==> config.mk <==
export PLATFORM = asap7
export DESIGN_NAME = generador_arranque
export DESIGN_NICKNAME = d
export VERILOG_FILES = /design/src/rtl/arranque_pkg.sv /design/src/rtl/generador_arranque.sv
export SDC_FILE = /design/constraint.sdc
export NUM_CORES = 1
export LEC_CHECK = 0
export ABC_AREA = 1
export BUFFER_PORTS_ARGS = -buffer_cell BUFx4_ASAP7_75t_R
export CORE_AREA = 1.2 1.2 5.3 5.5
export CORNER = BC
export CTS_CLUSTER_DIAMETER = 40
export CTS_CLUSTER_SIZE = 24
export DETAILED_ROUTE_END_ITERATION = 7
export DIE_AREA = 0 0 6.5 6.7
export PLACE_DENSITY = 0.74
export SYNTH_ARGS = -nofsm -noshare
export SYNTH_HDL_FRONTEND = slang
export SYNTH_SLANG_ARGS = --single-unit
export TNS_END_PERCENT = 100
==> constraint.sdc <==
# times in ps, capacitances in fF
create_clock -name clk -period 174 [get_ports clk]
set_input_delay 34.8 -clock clk [delete_from_list [all_inputs] [get_ports clk]]
set_output_delay 34.8 -clock clk [all_outputs]
set_load 2 [all_outputs]
==> src/rtl/arranque_pkg.sv <==
// Shared definitions for the staggered start-up release generator.
package arranque_pkg;

  // Sequencer states: hold count, staggered release, all released.
  typedef enum logic [1:0] {
    ESPERA   = 2'd0,
    ESCALONA = 2'd1,
    LISTO    = 2'd2
  } estado_t;

  // Counter width large enough to hold the larger of the two delays.
  function automatic int unsigned cnt_width(input int unsigned hold_cycles,
                                            input int unsigned stagger_cycles);
    int unsigned max_v;
    max_v = (hold_cycles > stagger_cycles) ? hold_cycles : stagger_cycles;
    return $clog2(max_v + 1);
  endfunction

endpackage

==> src/rtl/generador_arranque.sv <==
// Releases NUM_CH init flags in index order: first after HOLD_CYCLES edges,
// then one every STAGGER_CYCLES edges; listo marks the last release.
module generador_arranque
  import arranque_pkg::*;
#(
  parameter int unsigned NUM_CH         = 4,
  parameter int unsigned HOLD_CYCLES    = 16,
  parameter int unsigned STAGGER_CYCLES = 4
) (
  input  logic              clk,
  input  logic              rst_n,
  input  logic              reinicio,
  output logic [NUM_CH-1:0] ini,
  output logic              listo
);

  localparam int unsigned CW = cnt_width(HOLD_CYCLES, STAGGER_CYCLES);

  // Reject parameter sets that cannot describe a release sequence.
  if (NUM_CH < 1 || NUM_CH > 16) begin : g_bad_num_ch
    $error("generador_arranque: NUM_CH must be in 1..16");
  end
  if (HOLD_CYCLES < 1) begin : g_bad_hold
    $error("generador_arranque: HOLD_CYCLES must be >= 1");
  end
  if (STAGGER_CYCLES < 1) begin : g_bad_stagger
    $error("generador_arranque: STAGGER_CYCLES must be >= 1");
  end

  estado_t           estado_q, estado_n;
  logic [CW-1:0]     cnt_q, cnt_n;
  logic [NUM_CH-1:0] ini_n;
  logic              listo_n;
  logic [NUM_CH-1:0] ini_sig;

  // Next thermometer value: one more channel released.
  assign ini_sig = (ini << 1) | NUM_CH'(1);

  // State and counter registers.
  always_ff @(posedge clk or negedge rst_n) begin
    if (!rst_n) begin
      estado_q <= ESPERA;
      cnt_q    <= '0;
    end else begin
      estado_q <= estado_n;
      cnt_q    <= cnt_n;
    end
  end

  // Output registers; fed only from the registered next-state logic.
  always_ff @(posedge clk or negedge rst_n) begin
    if (!rst_n) begin
      ini   <= '0;
      listo <= 1'b0;
    end else begin
      ini   <= ini_n;
      listo <= listo_n;
    end
  end

  // Next-state, counter and next-output logic.
  always_comb begin
    estado_n = estado_q;
    cnt_n    = cnt_q;
    ini_n    = ini;
    listo_n  = listo;

    if (reinicio) begin
      estado_n = ESPERA;
      cnt_n    = '0;
      ini_n    = '0;
      listo_n  = 1'b0;
    end else begin
      unique case (estado_q)
        ESPERA: begin
          if (cnt_q == CW'(HOLD_CYCLES - 1)) begin
            cnt_n    = '0;
            ini_n    = ini_sig;
            listo_n  = ini_sig[NUM_CH-1];
            estado_n = ini_sig[NUM_CH-1] ? LISTO : ESCALONA;
          end else begin
            cnt_n = cnt_q + CW'(1);
          end
        end
        ESCALONA: begin
          if (cnt_q == CW'(STAGGER_CYCLES - 1)) begin
            cnt_n    = '0;
            ini_n    = ini_sig;
            listo_n  = ini_sig[NUM_CH-1];
            estado_n = ini_sig[NUM_CH-1] ? LISTO : ESCALONA;
          end else begin
            cnt_n = cnt_q + CW'(1);
          end
        end
        LISTO: begin
          cnt_n = '0;
        end
        default: begin
          estado_n = ESPERA;
          cnt_n    = '0;
          ini_n    = '0;
          listo_n  = 1'b0;
        end
      endcase
    end
  end

endmodule

==> summary.md, run 1 <==
| Metric | Value |
|---|---|
| Run status | `finished clean` |
| Post-Synthesis Cell Area | `8.73 um^2` |
| Post-route minimum period | `156 ps` |
| Leak | `5.27 nW` |
| Fin util | `65.9%` |
| Unrepaired setup endpoints after global routing | `no` |
| Setup TNS | `0 ps` |
| First drt pass iteration count | `3` |
| Mean Syn Cell Area | `0.143 um^2` |
| Global-route usage over all layers | `4.49%` |
| Critical Path Fanout Max | `4` |
| WL M4 | `9 um` |
| Nets | `84` |
| Setup violations, final | `0` |
| Cts bufs inserted | `3` |
| Maximum clock rate | `6.40 GHz` |
| Worst-margin pin slew | `55.5 ps` |
| Reg2reg setup slack | `18 ps` |
| Core area | `16.4 um^2` |
| CP Cell Sequence | `INVx8 > NAND2x2 > AOI21x1 > INVx2 > AOI21x1 > NAND2x1 > NAND2x1` |
| Req. time, crit path | `190 ps` |
| WL per Instance | `1.19 um` |
| CTS clk-pin slew, worst paths | `13 ps` |
| Yosys cell types | `20` |
| HPWL Detailed | `110 um` |
| Synthesized flop and latch total | `10` |
| H-tree depth | `1` |
| Clock network latency to the later pin of the worst-skew pair | `28 ps` |
| Crit share post-route | `89.7%` |
| # IOs | `8` |
| Area contributors post-synth | `DFFASRHQNx1, NAND2x1, AND3x1` |
| Total gr overflow | `0` |
| Worst VDD drop | `0.00311 V` |
| Post-CTS setup buffer count | `0` |
| Seq/Total Area, Yosys | `43.4%` |
| Detail Route M3 WL | `63 um` |
| Vias in the first global route | `589` |
| RR Endpoint | `ini[1]` |
| Post-synth top area share | `43.4%` |
| Filler Cell Count | `91` |
| CTS sink cnt | `10` |
| Site row count | `15` |
| Slowest cell on crit path | `DFFASRHQNx1` |
| Drt drc | `0` |
| Vias | `556` |
| Crit path launch type | `flop` |
| Ys Warns | `1` |
| Die W | `6.50 um` |
| Fin Hold WS | `4.65 ps` |
| Clk root buf | `BUFx2` |
| Final ANT Viol Nets | `0` |
| Count of cells resized by post-cts repair | `0` |
| PwrDens | `11,100 mW/mm^2` |
| M2 Wirelength | `49 um` |
| Die Footprint | `43.6 um^2` |
| Cell taking the most area after synthesis | `DFFASRHQNx1` |
| Reg2reg path depth | `7` |
| Largest net degree at the start of global routing | `11` |
| Share of layout cells above drive strength 1 | `26.6%` |
| DRT iter0 DRCs | `9` |
| Pwr Total | `0.120 mW` |
| Max-cap violations | `0` |
| Mapped Cells | `61` |
| First-pass GRT wire length | `239 um` |
| CP arrival | `172 ps` |
| Slew headroom | `82.7%` |
| # port buffers | `7` |
| Max Transition Viols Final | `0` |
| Hold buffers post-CTS | `0` |
| Clk buf depth | `2` |
| Chip Height | `6.70 um` |
| TritonCTS clock tree | `done` |
| Wirelength, routed | `130 um` |
| Crit path buffers/inverters | `2` |
| Final Hold Viols | `0` |
| Max layer used | `M5` |
| Vias per cell | `5.10` |
| CP endpoint kind | `flop` |
| Top delay family on crit path | `flip-flops` |
| ANT cells | `0` |
| Hold WC Path Type | `in -> async` |
| Max Clock Skew | `1.50 ps` |
| Worst setup path class | `reg -> reg` |
| RR Startpoint | `estado_q[0]` |
| Starting Density | `53.2%` |
| Crit-path max cell delay | `63 ps` |
| Routability cong. | `0.481` |
| P&R area growth vs syn | `23.7%` |
[final cells by class]
type                            instances  area [um^2]  area share, %
Tie cell                               10        0.437           4.05
Tap cell                               30        0.875           8.10
Timing Repair Buffer                    8        0.802           7.42
Inverter                                9        0.525           4.86
Sequential cell                        10         3.79           35.1
Clock buffer                            3        0.219           2.02
Multi-Input combinational cell         39         4.16           38.5
[worst max path at each step]
stage                startpoint      to  slack [ps]  cells past startpoint
floorplan           estado_q[0]  ini[1]          26                      7
global placement    estado_q[0]  ini[1]          19                      7
detailed placement  estado_q[0]  ini[2]          19                      7
CTS                 estado_q[0]  ini[1]          18                      7
global route           cnt_q[0]  ini[1]          13                      6
finish              estado_q[0]  ini[1]          18                      7
[registers in the layout, indices dropped and copies added, names as in the netlist]
register  count
ini           3
estado_q      2
cnt_q         5
[report_power, final]
group          switching [mW]  leakage (nW)  internal, mW
sequential            0.00294          1.02        0.0527
clock                  0.0265         0.130        0.0232
combinational         0.00999          4.12       0.00504
total                  0.0394          5.27        0.0810
[cell usage in the layout (no fill, tap or decap)]
| master | netlist | final |
|---|---|---|
| AND2x2 | 1 | 1 |
| OAI21x1 | 5 | 5 |
| INVx2 | 2 | 2 |
| OR3x1 | 2 | 2 |
| BUFx2 | 1 | 3 |
| NAND2x2 | 2 | 2 |
| NOR2x2 | 2 | 2 |
| NAND3x1 | 2 | 2 |
| NOR2x1 | 3 | 3 |
| AOI221x1 | 1 | 1 |
| BUFx4 | 0 | 7 |
| AOI21x1 | 3 | 3 |
| OA21x2 | 1 | 1 |
| INVx1 | 6 | 6 |
| DFFASRHQNx1 | 10 | 10 |
| AND3x1 | 7 | 7 |
| OR2x2 | 1 | 1 |
| NAND2x1 | 9 | 9 |
| INVx8 | 1 | 1 |
| BUFx3 | 0 | 1 |
| TIEHIx1 | 1 | 10 |
[cells in the mapped netlist (all sizes together)]
master / number
NOR2: 5
NAND2: 11
NAND3: 2
OR2: 1
BUF: 2
OAI21: 5
AOI21: 3
AND3: 7
AOI221: 1
OA21: 1
TIEHI: 1
OR3: 2
AND2: 1
DFFASRHQN: 10
INV: 9
[cells by family (layout without fill, tap and decap cells)]
kind of cell           after synthesis  count (layout)  share of synthesized area (%)
AO/OA/AOI/OAI                       10              10                           14.2
buffers and inverters               11              20                           8.51
flip-flops                          10              10                           43.4
other                                1              10                          0.501
AND/OR/NAND/NOR                     29              29                           33.4
[per-layer routing]
layer / up-vias / track usage [%]
M7: - / 0
M1: 220 / -
M4: 7 / 1.84
M5: 0 / 2.47
M3: 24 / 9.22
M6: 0 / 0
M2: 305 / 8.48
[stage by stage]
stage / area, um^2 / instances / worst slack (ps)
after global placement: 10.6 / 106 / 19.4
after global routing: 10.8 / 109 / 12.6
after floorplan: 9.13 / 70 / 25.6
after CTS: 10.8 / 109 / 17.6
final: 10.8 / 109 / 17.9
after detailed placement: 10.6 / 106 / 18.7
Note: power is estimated with default switching activity, not from simulation.
==> inputs of run 2 (changes only) <==
--- a/config.mk
+++ b/config.mk
@@ -5,7 +5,6 @@
 export SDC_FILE = /design/constraint.sdc
 export NUM_CORES = 1
 export LEC_CHECK = 0
-export ABC_AREA = 1
 export BUFFER_PORTS_ARGS = -buffer_cell BUFx4_ASAP7_75t_R
 export CORE_AREA = 1.2 1.2 5.3 5.5
 export CORNER = BC
@@ -13,7 +12,7 @@
 export CTS_CLUSTER_SIZE = 24
 export DETAILED_ROUTE_END_ITERATION = 7
 export DIE_AREA = 0 0 6.5 6.7
-export PLACE_DENSITY = 0.74
+export PLACE_DENSITY = 0.67
 export SYNTH_ARGS = -nofsm -noshare
 export SYNTH_HDL_FRONTEND = slang
 export SYNTH_SLANG_ARGS = --single-unit
==> run 2 against run 1 <==
Largest power group is now clock. Largest cell class is now registers. Critical endpoint is now estado_q[0]. Register-to-register slack about the same. Combinational power up 20%. Power up 28%. Sequential cell count is the same.
==> summary.md, run 2 <==
| Metric | Value |
|---|---|
| Run status | `finished clean` |
| Max Transition Viols Final | `0 (unchanged)` |
| Crit path buffers/inverters | `1 (-1)` |
| Crit share post-route | `89.3% (-0.39 points)` |
| Clock network latency to the later pin of the worst-skew pair | `30 ps (about the same)` |
| Largest register FFs | `5 (unchanged)` |
| Final Hold Viols | `0 (unchanged)` |
| Largest regs | `cnt_q x5, ini x3, estado_q x2` |
| Prevailing post-synth register cell | `DFFASRHQNx1` |
| Yosys cell types | `21 (+5.0%)` |
| Total gr overflow | `0 (unchanged)` |
| Maximum clock rate | `6.43 GHz (+0.44%)` |
| CP arrival | `171 ps (about the same)` |
| Nets | `74 (-12%)` |
| Vias in the first global route | `484 (-18%)` |
| Worst setup path class | `reg -> reg` |
| DRT iter0 DRCs | `5 (-4)` |
| Cts bufs inserted | `3 (unchanged)` |
| Hold WC Path Type | `in -> async` |
| # port buffers | `7 (unchanged)` |
| First-pass GRT wire length | `225 um (-5.9%)` |
| DP Worst Slack | `22.0 ps (+3.37 ps)` |
| P&R area growth vs syn | `29.7%` |
| Count of cells resized by post-cts repair | `0 (unchanged)` |
| CP Cell Sequence | `INVx1 > OR5x1 > AO21x1 > OAI22x1` |
| CP endpoint kind | `flop` |
| Pwr Total | `0.154 mW (+28%)` |
| Req. time, crit path | `189 ps (about the same)` |
| Final ANT Viol Nets | `0 (unchanged)` |
| ANT cells | `0 (unchanged)` |
| Detail Route M3 WL | `63 um (unchanged)` |
| WL M4 | `13 um (+44%)` |
| Cell taking the most area after synthesis | `DFFASRHQNx1` |
| Top delay family on crit path | `flip-flops` |
| Commonest cells after routing, fill and taps aside | `DFFASRHQNx1, TIEHIx1, INVx1, BUFx4, OAI22x1` |
| Post-CTS setup buffer count | `0 (unchanged)` |
| Max-cap violations | `0 (unchanged)` |
| Area contributors post-synth | `DFFASRHQNx1, OAI22x1, INVx1` |
| Post-route minimum period | `155 ps (-0.679 ps)` |
| Site row count | `15 (unchanged)` |
| Final setup margin | `18.5 ps (+0.679 ps)` |
| Biggest register | `cnt_q` |
| Global-route usage over all layers | `4.35% (-0.13 points)` |
| Async S/R FF share, synth | `100% (unchanged)` |
| Mean Syn Cell Area | `0.148 um^2 (+3.6%)` |
| M2 Wirelength | `47 um (-4.1%)` |
| First drt pass iteration count | `2 (-1)` |
| # IOs | `8 (unchanged)` |
| Core area | `16.4 um^2 (unchanged)` |
| Wirelength, routed | `131 um (+0.77%)` |
| Slew headroom | `85.3% (+2.6 points)` |
| CTS clk-pin slew, worst paths | `15 ps (+2 ps)` |
| Routability cong. | `0.493 (+2.5%)` |
| Filler Cell Count | `89 (-2.2%)` |
| Post-synth top area share | `50.1% (+6.7 points)` |
| Slowest cell on crit path | `DFFASRHQNx1` |
| WL per Instance | `1.31 um (+9.8%)` |
| Critical Path Fanout Max | `5 (+1)` |
| Worst VDD drop | `0.00327 V (+5.0%)` |
| Crit-path max cell delay | `49 ps (-14 ps)` |
| Max Clock Skew | `1.67 ps (+0.168 ps)` |
| Setup violations, final | `0 (unchanged)` |
| H-tree depth | `1 (unchanged)` |
| Chip Height | `6.70 um (unchanged)` |
| Largest net degree at the start of global routing | `11 (unchanged)` |
| Share of layout cells above drive strength 1 | `28.6% (+2.0 points)` |
| Post-Synthesis Cell Area | `7.57 um^2 (-13%)` |
| Ys Warns | `1 (unchanged)` |
| Die Footprint | `43.6 um^2 (unchanged)` |
| Leak | `4.40 nW (-17%)` |
| Vias per cell | `5.42 (+6.3%)` |
| Hold buffers post-CTS | `0 (unchanged)` |
| Vias | `542 (-2.5%)` |
| Clk root buf | `BUFx2` |
| HPWL Detailed | `99.8 um (-9.3%)` |
| Die W | `6.50 um (unchanged)` |
| Mapped Cells | `51 (-16%)` |
| Post-synth top cells | `DFFASRHQNx1, INVx1, OAI22x1` |
| TritonCTS clock tree | `done` |
| Synthesized flop and latch total | `10 (unchanged)` |
| Crit path launch type | `flop` |
| Drt drc | `0 (unchanged)` |
| Worst-margin pin slew | `47.0 ps (-8.46 ps)` |
| Clk buf depth | `2 (unchanged)` |
| Setup TNS | `0 ps (unchanged)` |
| Unrepaired setup endpoints after global routing | `no` |
| Seq/Total Area, Yosys | `50.1% (+6.7 points)` |
| PwrDens | `15,700 mW/mm^2 (+41%)` |
| Most numerous cell in the Yosys netlist | `DFFASRHQNx1` |
| Starting Density | `46.1% (-7.1 points)` |
| CTS sink cnt | `10 (unchanged)` |
## run 2: cell count changes in the layout (fill, tap and decap cells not counted), sizes merged, moves of 2 or more
cell,before,now
NAND2,11,2
AND3,7,3
OAI21,5,1
OAI22,0,4
AND4,0,3
AOI21,3,0
NOR2,5,2
AO21,0,2
NAND3,2,0
## run 2: final timing paths
check                      slack (ps)  startpoint  cells after the start     endpoint
max in group asynchronous         159       rst_n                      1     cnt_q[0]
max                                19    cnt_q[4]                      4  estado_q[0]
max reg2reg                        19    cnt_q[4]                      4  estado_q[0]
min in group clk                   28    reinicio                      3  estado_q[0]
min                                 3       rst_n                      1     cnt_q[2]
min reg2reg                        43      ini[0]                      1       ini[0]
## run 2: power breakdown
group / internal (mW) / total [mW] / switching (mW) / leakage [nW]
Combinational: 0.00860 / 0.0180 / 0.00942 / 3.10
Sequential: 0.0531 / 0.0562 / 0.00311 / 1.02
Clock: 0.0487 / 0.0798 / 0.0311 / 0.283
## run 2: logic make-up (layout without fill, tap and decap cells)
logic type / count (synthesis) / after routing / synth area share [%]
buf+inv: 12 / 22 / 9.25
xor+xnor: 2 / 2 / 4.24
other cells: 1 / 10 / 0.578
compound gates: 10 / 10 / 16.4
flops: 10 / 10 / 50.1
simple gates: 16 / 16 / 19.5
## run 2: cell type report
type | instances | area (um^2) | area share [%]
flip-flops and latches | 10 | 3.79 | 38.6
multi-input cells | 28 | 3.03 | 30.9
well taps | 30 | 0.875 | 8.92
repair buffers | 8 | 0.802 | 8.17
inverters | 10 | 0.481 | 4.90
tie cells | 10 | 0.437 | 4.46
clock buffers | 4 | 0.394 | 4.01
## run 2: through the flow
| stage | utilization [%] | instance area [um^2] | hold slack [ps] | cells |
|---|---|---|---|---|
| CTS | 59.8 | 9.81 | 2.88 | 100 |
| global route | 59.8 | 9.81 | 1.55 | 100 |
| finish | 59.8 | 9.81 | 3.23 | 100 |
| floorplan | - | 7.96 | 17.9 | 60 |
| global placement | 57.4 | 9.42 | 42.9 | 96 |
| detailed placement | 57.4 | 9.42 | 43.3 | 96 |
## run 2: layer usage
| layer | up-vias | track usage, % | share of wire, % |
|---|---|---|---|
| M7 | - | 0 | 0 |
| M4 | 9 | 2.04 | 9.9 |
| M5 | 0 | 2.26 | 4.6 |
| M1 | 198 | - | - |
| M6 | 0 | 0 | 0 |
| M3 | 45 | 8.16 | 48 |
| M2 | 290 | 9.03 | 36 |
==> inputs of run 3 (changes only) <==
--- a/config.mk
+++ b/config.mk
@@ -12,7 +12,7 @@
 export CTS_CLUSTER_SIZE = 24
 export DETAILED_ROUTE_END_ITERATION = 7
 export DIE_AREA = 0 0 6.5 6.7
-export PLACE_DENSITY = 0.67
+export PLACE_DENSITY = 0.69
 export SYNTH_ARGS = -nofsm -noshare
 export SYNTH_HDL_FRONTEND = slang
 export SYNTH_SLANG_ARGS = --single-unit
==> constraint.sdc (replaced) <==
# times in ps, capacitances in fF
create_clock -name clk -period 130 [get_ports clk]
set_input_delay 26 -clock clk [delete_from_list [all_inputs] [get_ports clk]]
set_output_delay 26 -clock clk [all_outputs]
set_load 2 [all_outputs]
==> run 3 against run 2 <==
The run now ends with setup timing unresolved. Global-route usage is 0.14 points lower. Combinational power up 89%. First-iteration DRC count is 60% higher. Final cell count increased by 19%. Via count rose by 6.3%. Largest power group unchanged. Critical path type unchanged. Setup slack worse by 30 ps. Critical path depth did not move. Die area stayed put. Cell area grew 19%. Sequential cell count did not move.
==> summary.md, run 3 (same netlist as run 2, synthesis figures left out) <==
| Metric | Value |
|---|---|
| Max Clock Skew | `1.97 ps (+0.297 ps)` |
| CTS clk-pin slew, worst paths | `15 ps (about the same)` |
| Biggest register | `cnt_q` |
| Fin Hold WS | `6.45 ps (+3.22 ps)` |
| RR Startpoint | `estado_q[1]` |
| Largest regs | `cnt_q x5, ini x3, estado_q x2` |
| Fin area | `11.6 um^2 (+19%)` |
| Slew headroom | `90.0% (+4.7 points)` |
| Worst-margin pin slew | `31.9 ps (-15.1 ps)` |
| Commonest non-fill, non-tap cell in the layout | `BUFx3` |
| Vias in the first global route | `574 (+19%)` |
| # IOs | `8 (unchanged)` |
| ANT cells | `0 (unchanged)` |
| Vias | `576 (+6.3%)` |
| Site row count | `15 (unchanged)` |
| Run status | `complete, but fails checks` |
| Largest net degree at the start of global routing | `11 (unchanged)` |
| CP arrival | `158 ps (-13 ps)` |
| M2 Wirelength | `50 um (+6.4%)` |
| Reg2reg path depth | `4 (unchanged)` |
| Worst setup path class | `reg -> reg` |
| Vias per cell | `4.84 (-11%)` |
| Hold WC Path Type | `in -> async` |
| Area after DPL | `10.5 um^2 (+11%)` |
| Crit-path max cell delay | `51 ps (+2 ps)` |
| DRT iter0 DRCs | `8 (+3)` |
| Die W | `6.50 um (unchanged)` |
| Reg area | `3.79 um^2 (unchanged)` |
| Unrepaired setup endpoints after global routing | `yes` |
| Setup violations, final | `9 (+9)` |
| Crit path launch type | `flop` |
| Cts bufs inserted | `3 (unchanged)` |
| RR Endpoint | `estado_q[0]` |
| Leak | `6.97 nW (+59%)` |
| Core area | `16.4 um^2 (unchanged)` |
| Starting Density | `46.1% (unchanged)` |
| P&R area growth vs syn | `53.8%` |
| PwrDens | `18,300 mW/mm^2 (+17%)` |
| CP endpoint kind | `flop` |
| HPWL Detailed | `101 um (+1.1%)` |
| First-pass GRT wire length | `227 um (+0.89%)` |
| Crit share post-route | `109% (+19 points)` |
| Setup TNS | `-78.8 ps (-78.8 ps)` |
| Req. time, crit path | `146 ps (-43 ps)` |
| CTS sink cnt | `10 (unchanged)` |
| Post-route minimum period | `141 ps (-14.3 ps)` |
| WL M4 | `6 um (-54%)` |
| Worst VDD drop | `0.00758 V (+130%)` |
| Die Footprint | `43.6 um^2 (unchanged)` |
| Share of layout cells above drive strength 1 | `44.9% (+16 points)` |
| CP Cell Sequence | `INVx4 > OR5x1 > AO21x2 > OAI22x1` |
| Final ANT Viol Nets | `0 (unchanged)` |
| Commonest cells after routing, fill and taps aside | `BUFx3, DFFASRHQNx1, TIEHIx1, INVx1` |
| Multi-input gate area | `3.05 um^2 (+0.48%)` |
| Clk root buf | `BUFx2` |
| Violated checks | `setup timing` |
| Final setup margin | `-11.2 ps (-29.7 ps)` |
| H-tree depth | `1 (unchanged)` |
| # port buffers | `7 (unchanged)` |
| Total gr overflow | `0 (unchanged)` |
| WL per Instance | `1.13 um (-13%)` |
| Max Transition Viols Final | `0 (unchanged)` |
| Maximum clock rate | `7.08 GHz (+10%)` |
| Clk buf depth | `2 (unchanged)` |
| Global-route usage over all layers | `4.21% (-0.14 points)` |
| Slowest cell on crit path | `DFFASRHQNx1` |
| TritonCTS clock tree | `done` |
| Drt drc | `0 (unchanged)` |
| Routability cong. | `0.465 (-5.8%)` |
| Nets | `93 (+26%)` |
| Max-cap violations | `0 (unchanged)` |
| Largest register FFs | `5 (unchanged)` |
| Final Hold Viols | `0 (unchanged)` |
| Clock network latency to the later pin of the worst-skew pair | `29 ps (about the same)` |
| Critical Path Fanout Max | `5 (unchanged)` |
| First drt pass iteration count | `2 (unchanged)` |
| Wirelength, routed | `135 um (+3.1%)` |
| Chip Height | `6.70 um (unchanged)` |
| Reg2reg setup slack | `-11 ps (-30 ps)` |
| Filler Cell Count | `85 (-4.5%)` |
| Detail Route M3 WL | `68 um (+7.9%)` |
==> run 3: cell count changes in the layout (fill, tap and decap cells not counted) <==
cell / before / now
BUFx4: 7 / 4
BUFx3: 1 / 18
AO21x1: 2 / 1
AO21x2: 0 / 1
BUFx2: 3 / 4
BUFx4f: 0 / 1
BUFx6f: 0 / 3
==> run 3: cell type report <==
class	count	area share, %
clock buffers	4	3.38
inverters	10	4.14
multi-input cells	28	26.2
flip-flops and latches	10	32.6
well taps	30	7.52
tie cells	10	3.76
repair buffers	27	22.4
==> run 3: stage by stage <==
step | setup WS, ps | util [%] | instances | total power [mW]
2_1_floorplan | -26.4 | - | 60 | 0.0946
3_3_place_gp | -16.0 | 63.8 | 108 | 0.108
3_5_place_dp | -17.0 | 63.8 | 108 | 0.108
4_1_cts | -11.2 | 70.0 | 118 | 0.215
5_1_grt | -13.7 | 70.9 | 119 | 0.221
6_report | -11.2 | 70.9 | 119 | 0.213
==> run 3: critical path: cells and delay by family (launching register included) <==
kind | cells | cell delay (ps)
compound gates | 2 | 40
buf+inv | 1 | 7
flops | 1 | 51
simple gates | 1 | 30
==> run 3: worst max-delay path by stage <==
stage,slack [ps],cells after the start,endpoint,start
global route,-14,3,listo,estado_q[1]
floorplan,-26,5,estado_q[0],estado_q[1]
global placement,-16,4,estado_q[0],cnt_q[4]
finish,-11,4,estado_q[0],estado_q[1]
detailed placement,-17,4,estado_q[0],estado_q[1]
CTS,-11,4,estado_q[0],estado_q[1]
==> run 3: routing by layer <==
| layer | up-vias | GRT usage, % | part of all wire [%] |
|---|---|---|---|
| M4 | 9 | 1.16 | 4.4 |
| M3 | 17 | 8.99 | 50 |
| M1 | 236 | - | - |
| M6 | 0 | 0 | 0 |
| M5 | 0 | 1.95 | 6.7 |
| M7 | - | 0 | 0 |
| M2 | 314 | 8.39 | 37 |
==> run 3: power breakdown <==
group	total [mW]	leakage, nW	switching, mW	internal, mW
sequential	0.0743	1.02	0.00316	0.0711
clock	0.105	0.283	0.0397	0.0652
combinational	0.0341	5.67	0.0151	0.0191
total	0.213	6.97	0.0580	0.155
==> run 3: repair_timing <==
action                                  4_1_cts  5_1_grt
pin swaps                                     5        2
hold buffers                                  1        0
endpoints found under the hold margin        10        0
endpoints found under the setup margin       12       11
setup buffers                                 5        1
gates resized for setup                       6        2
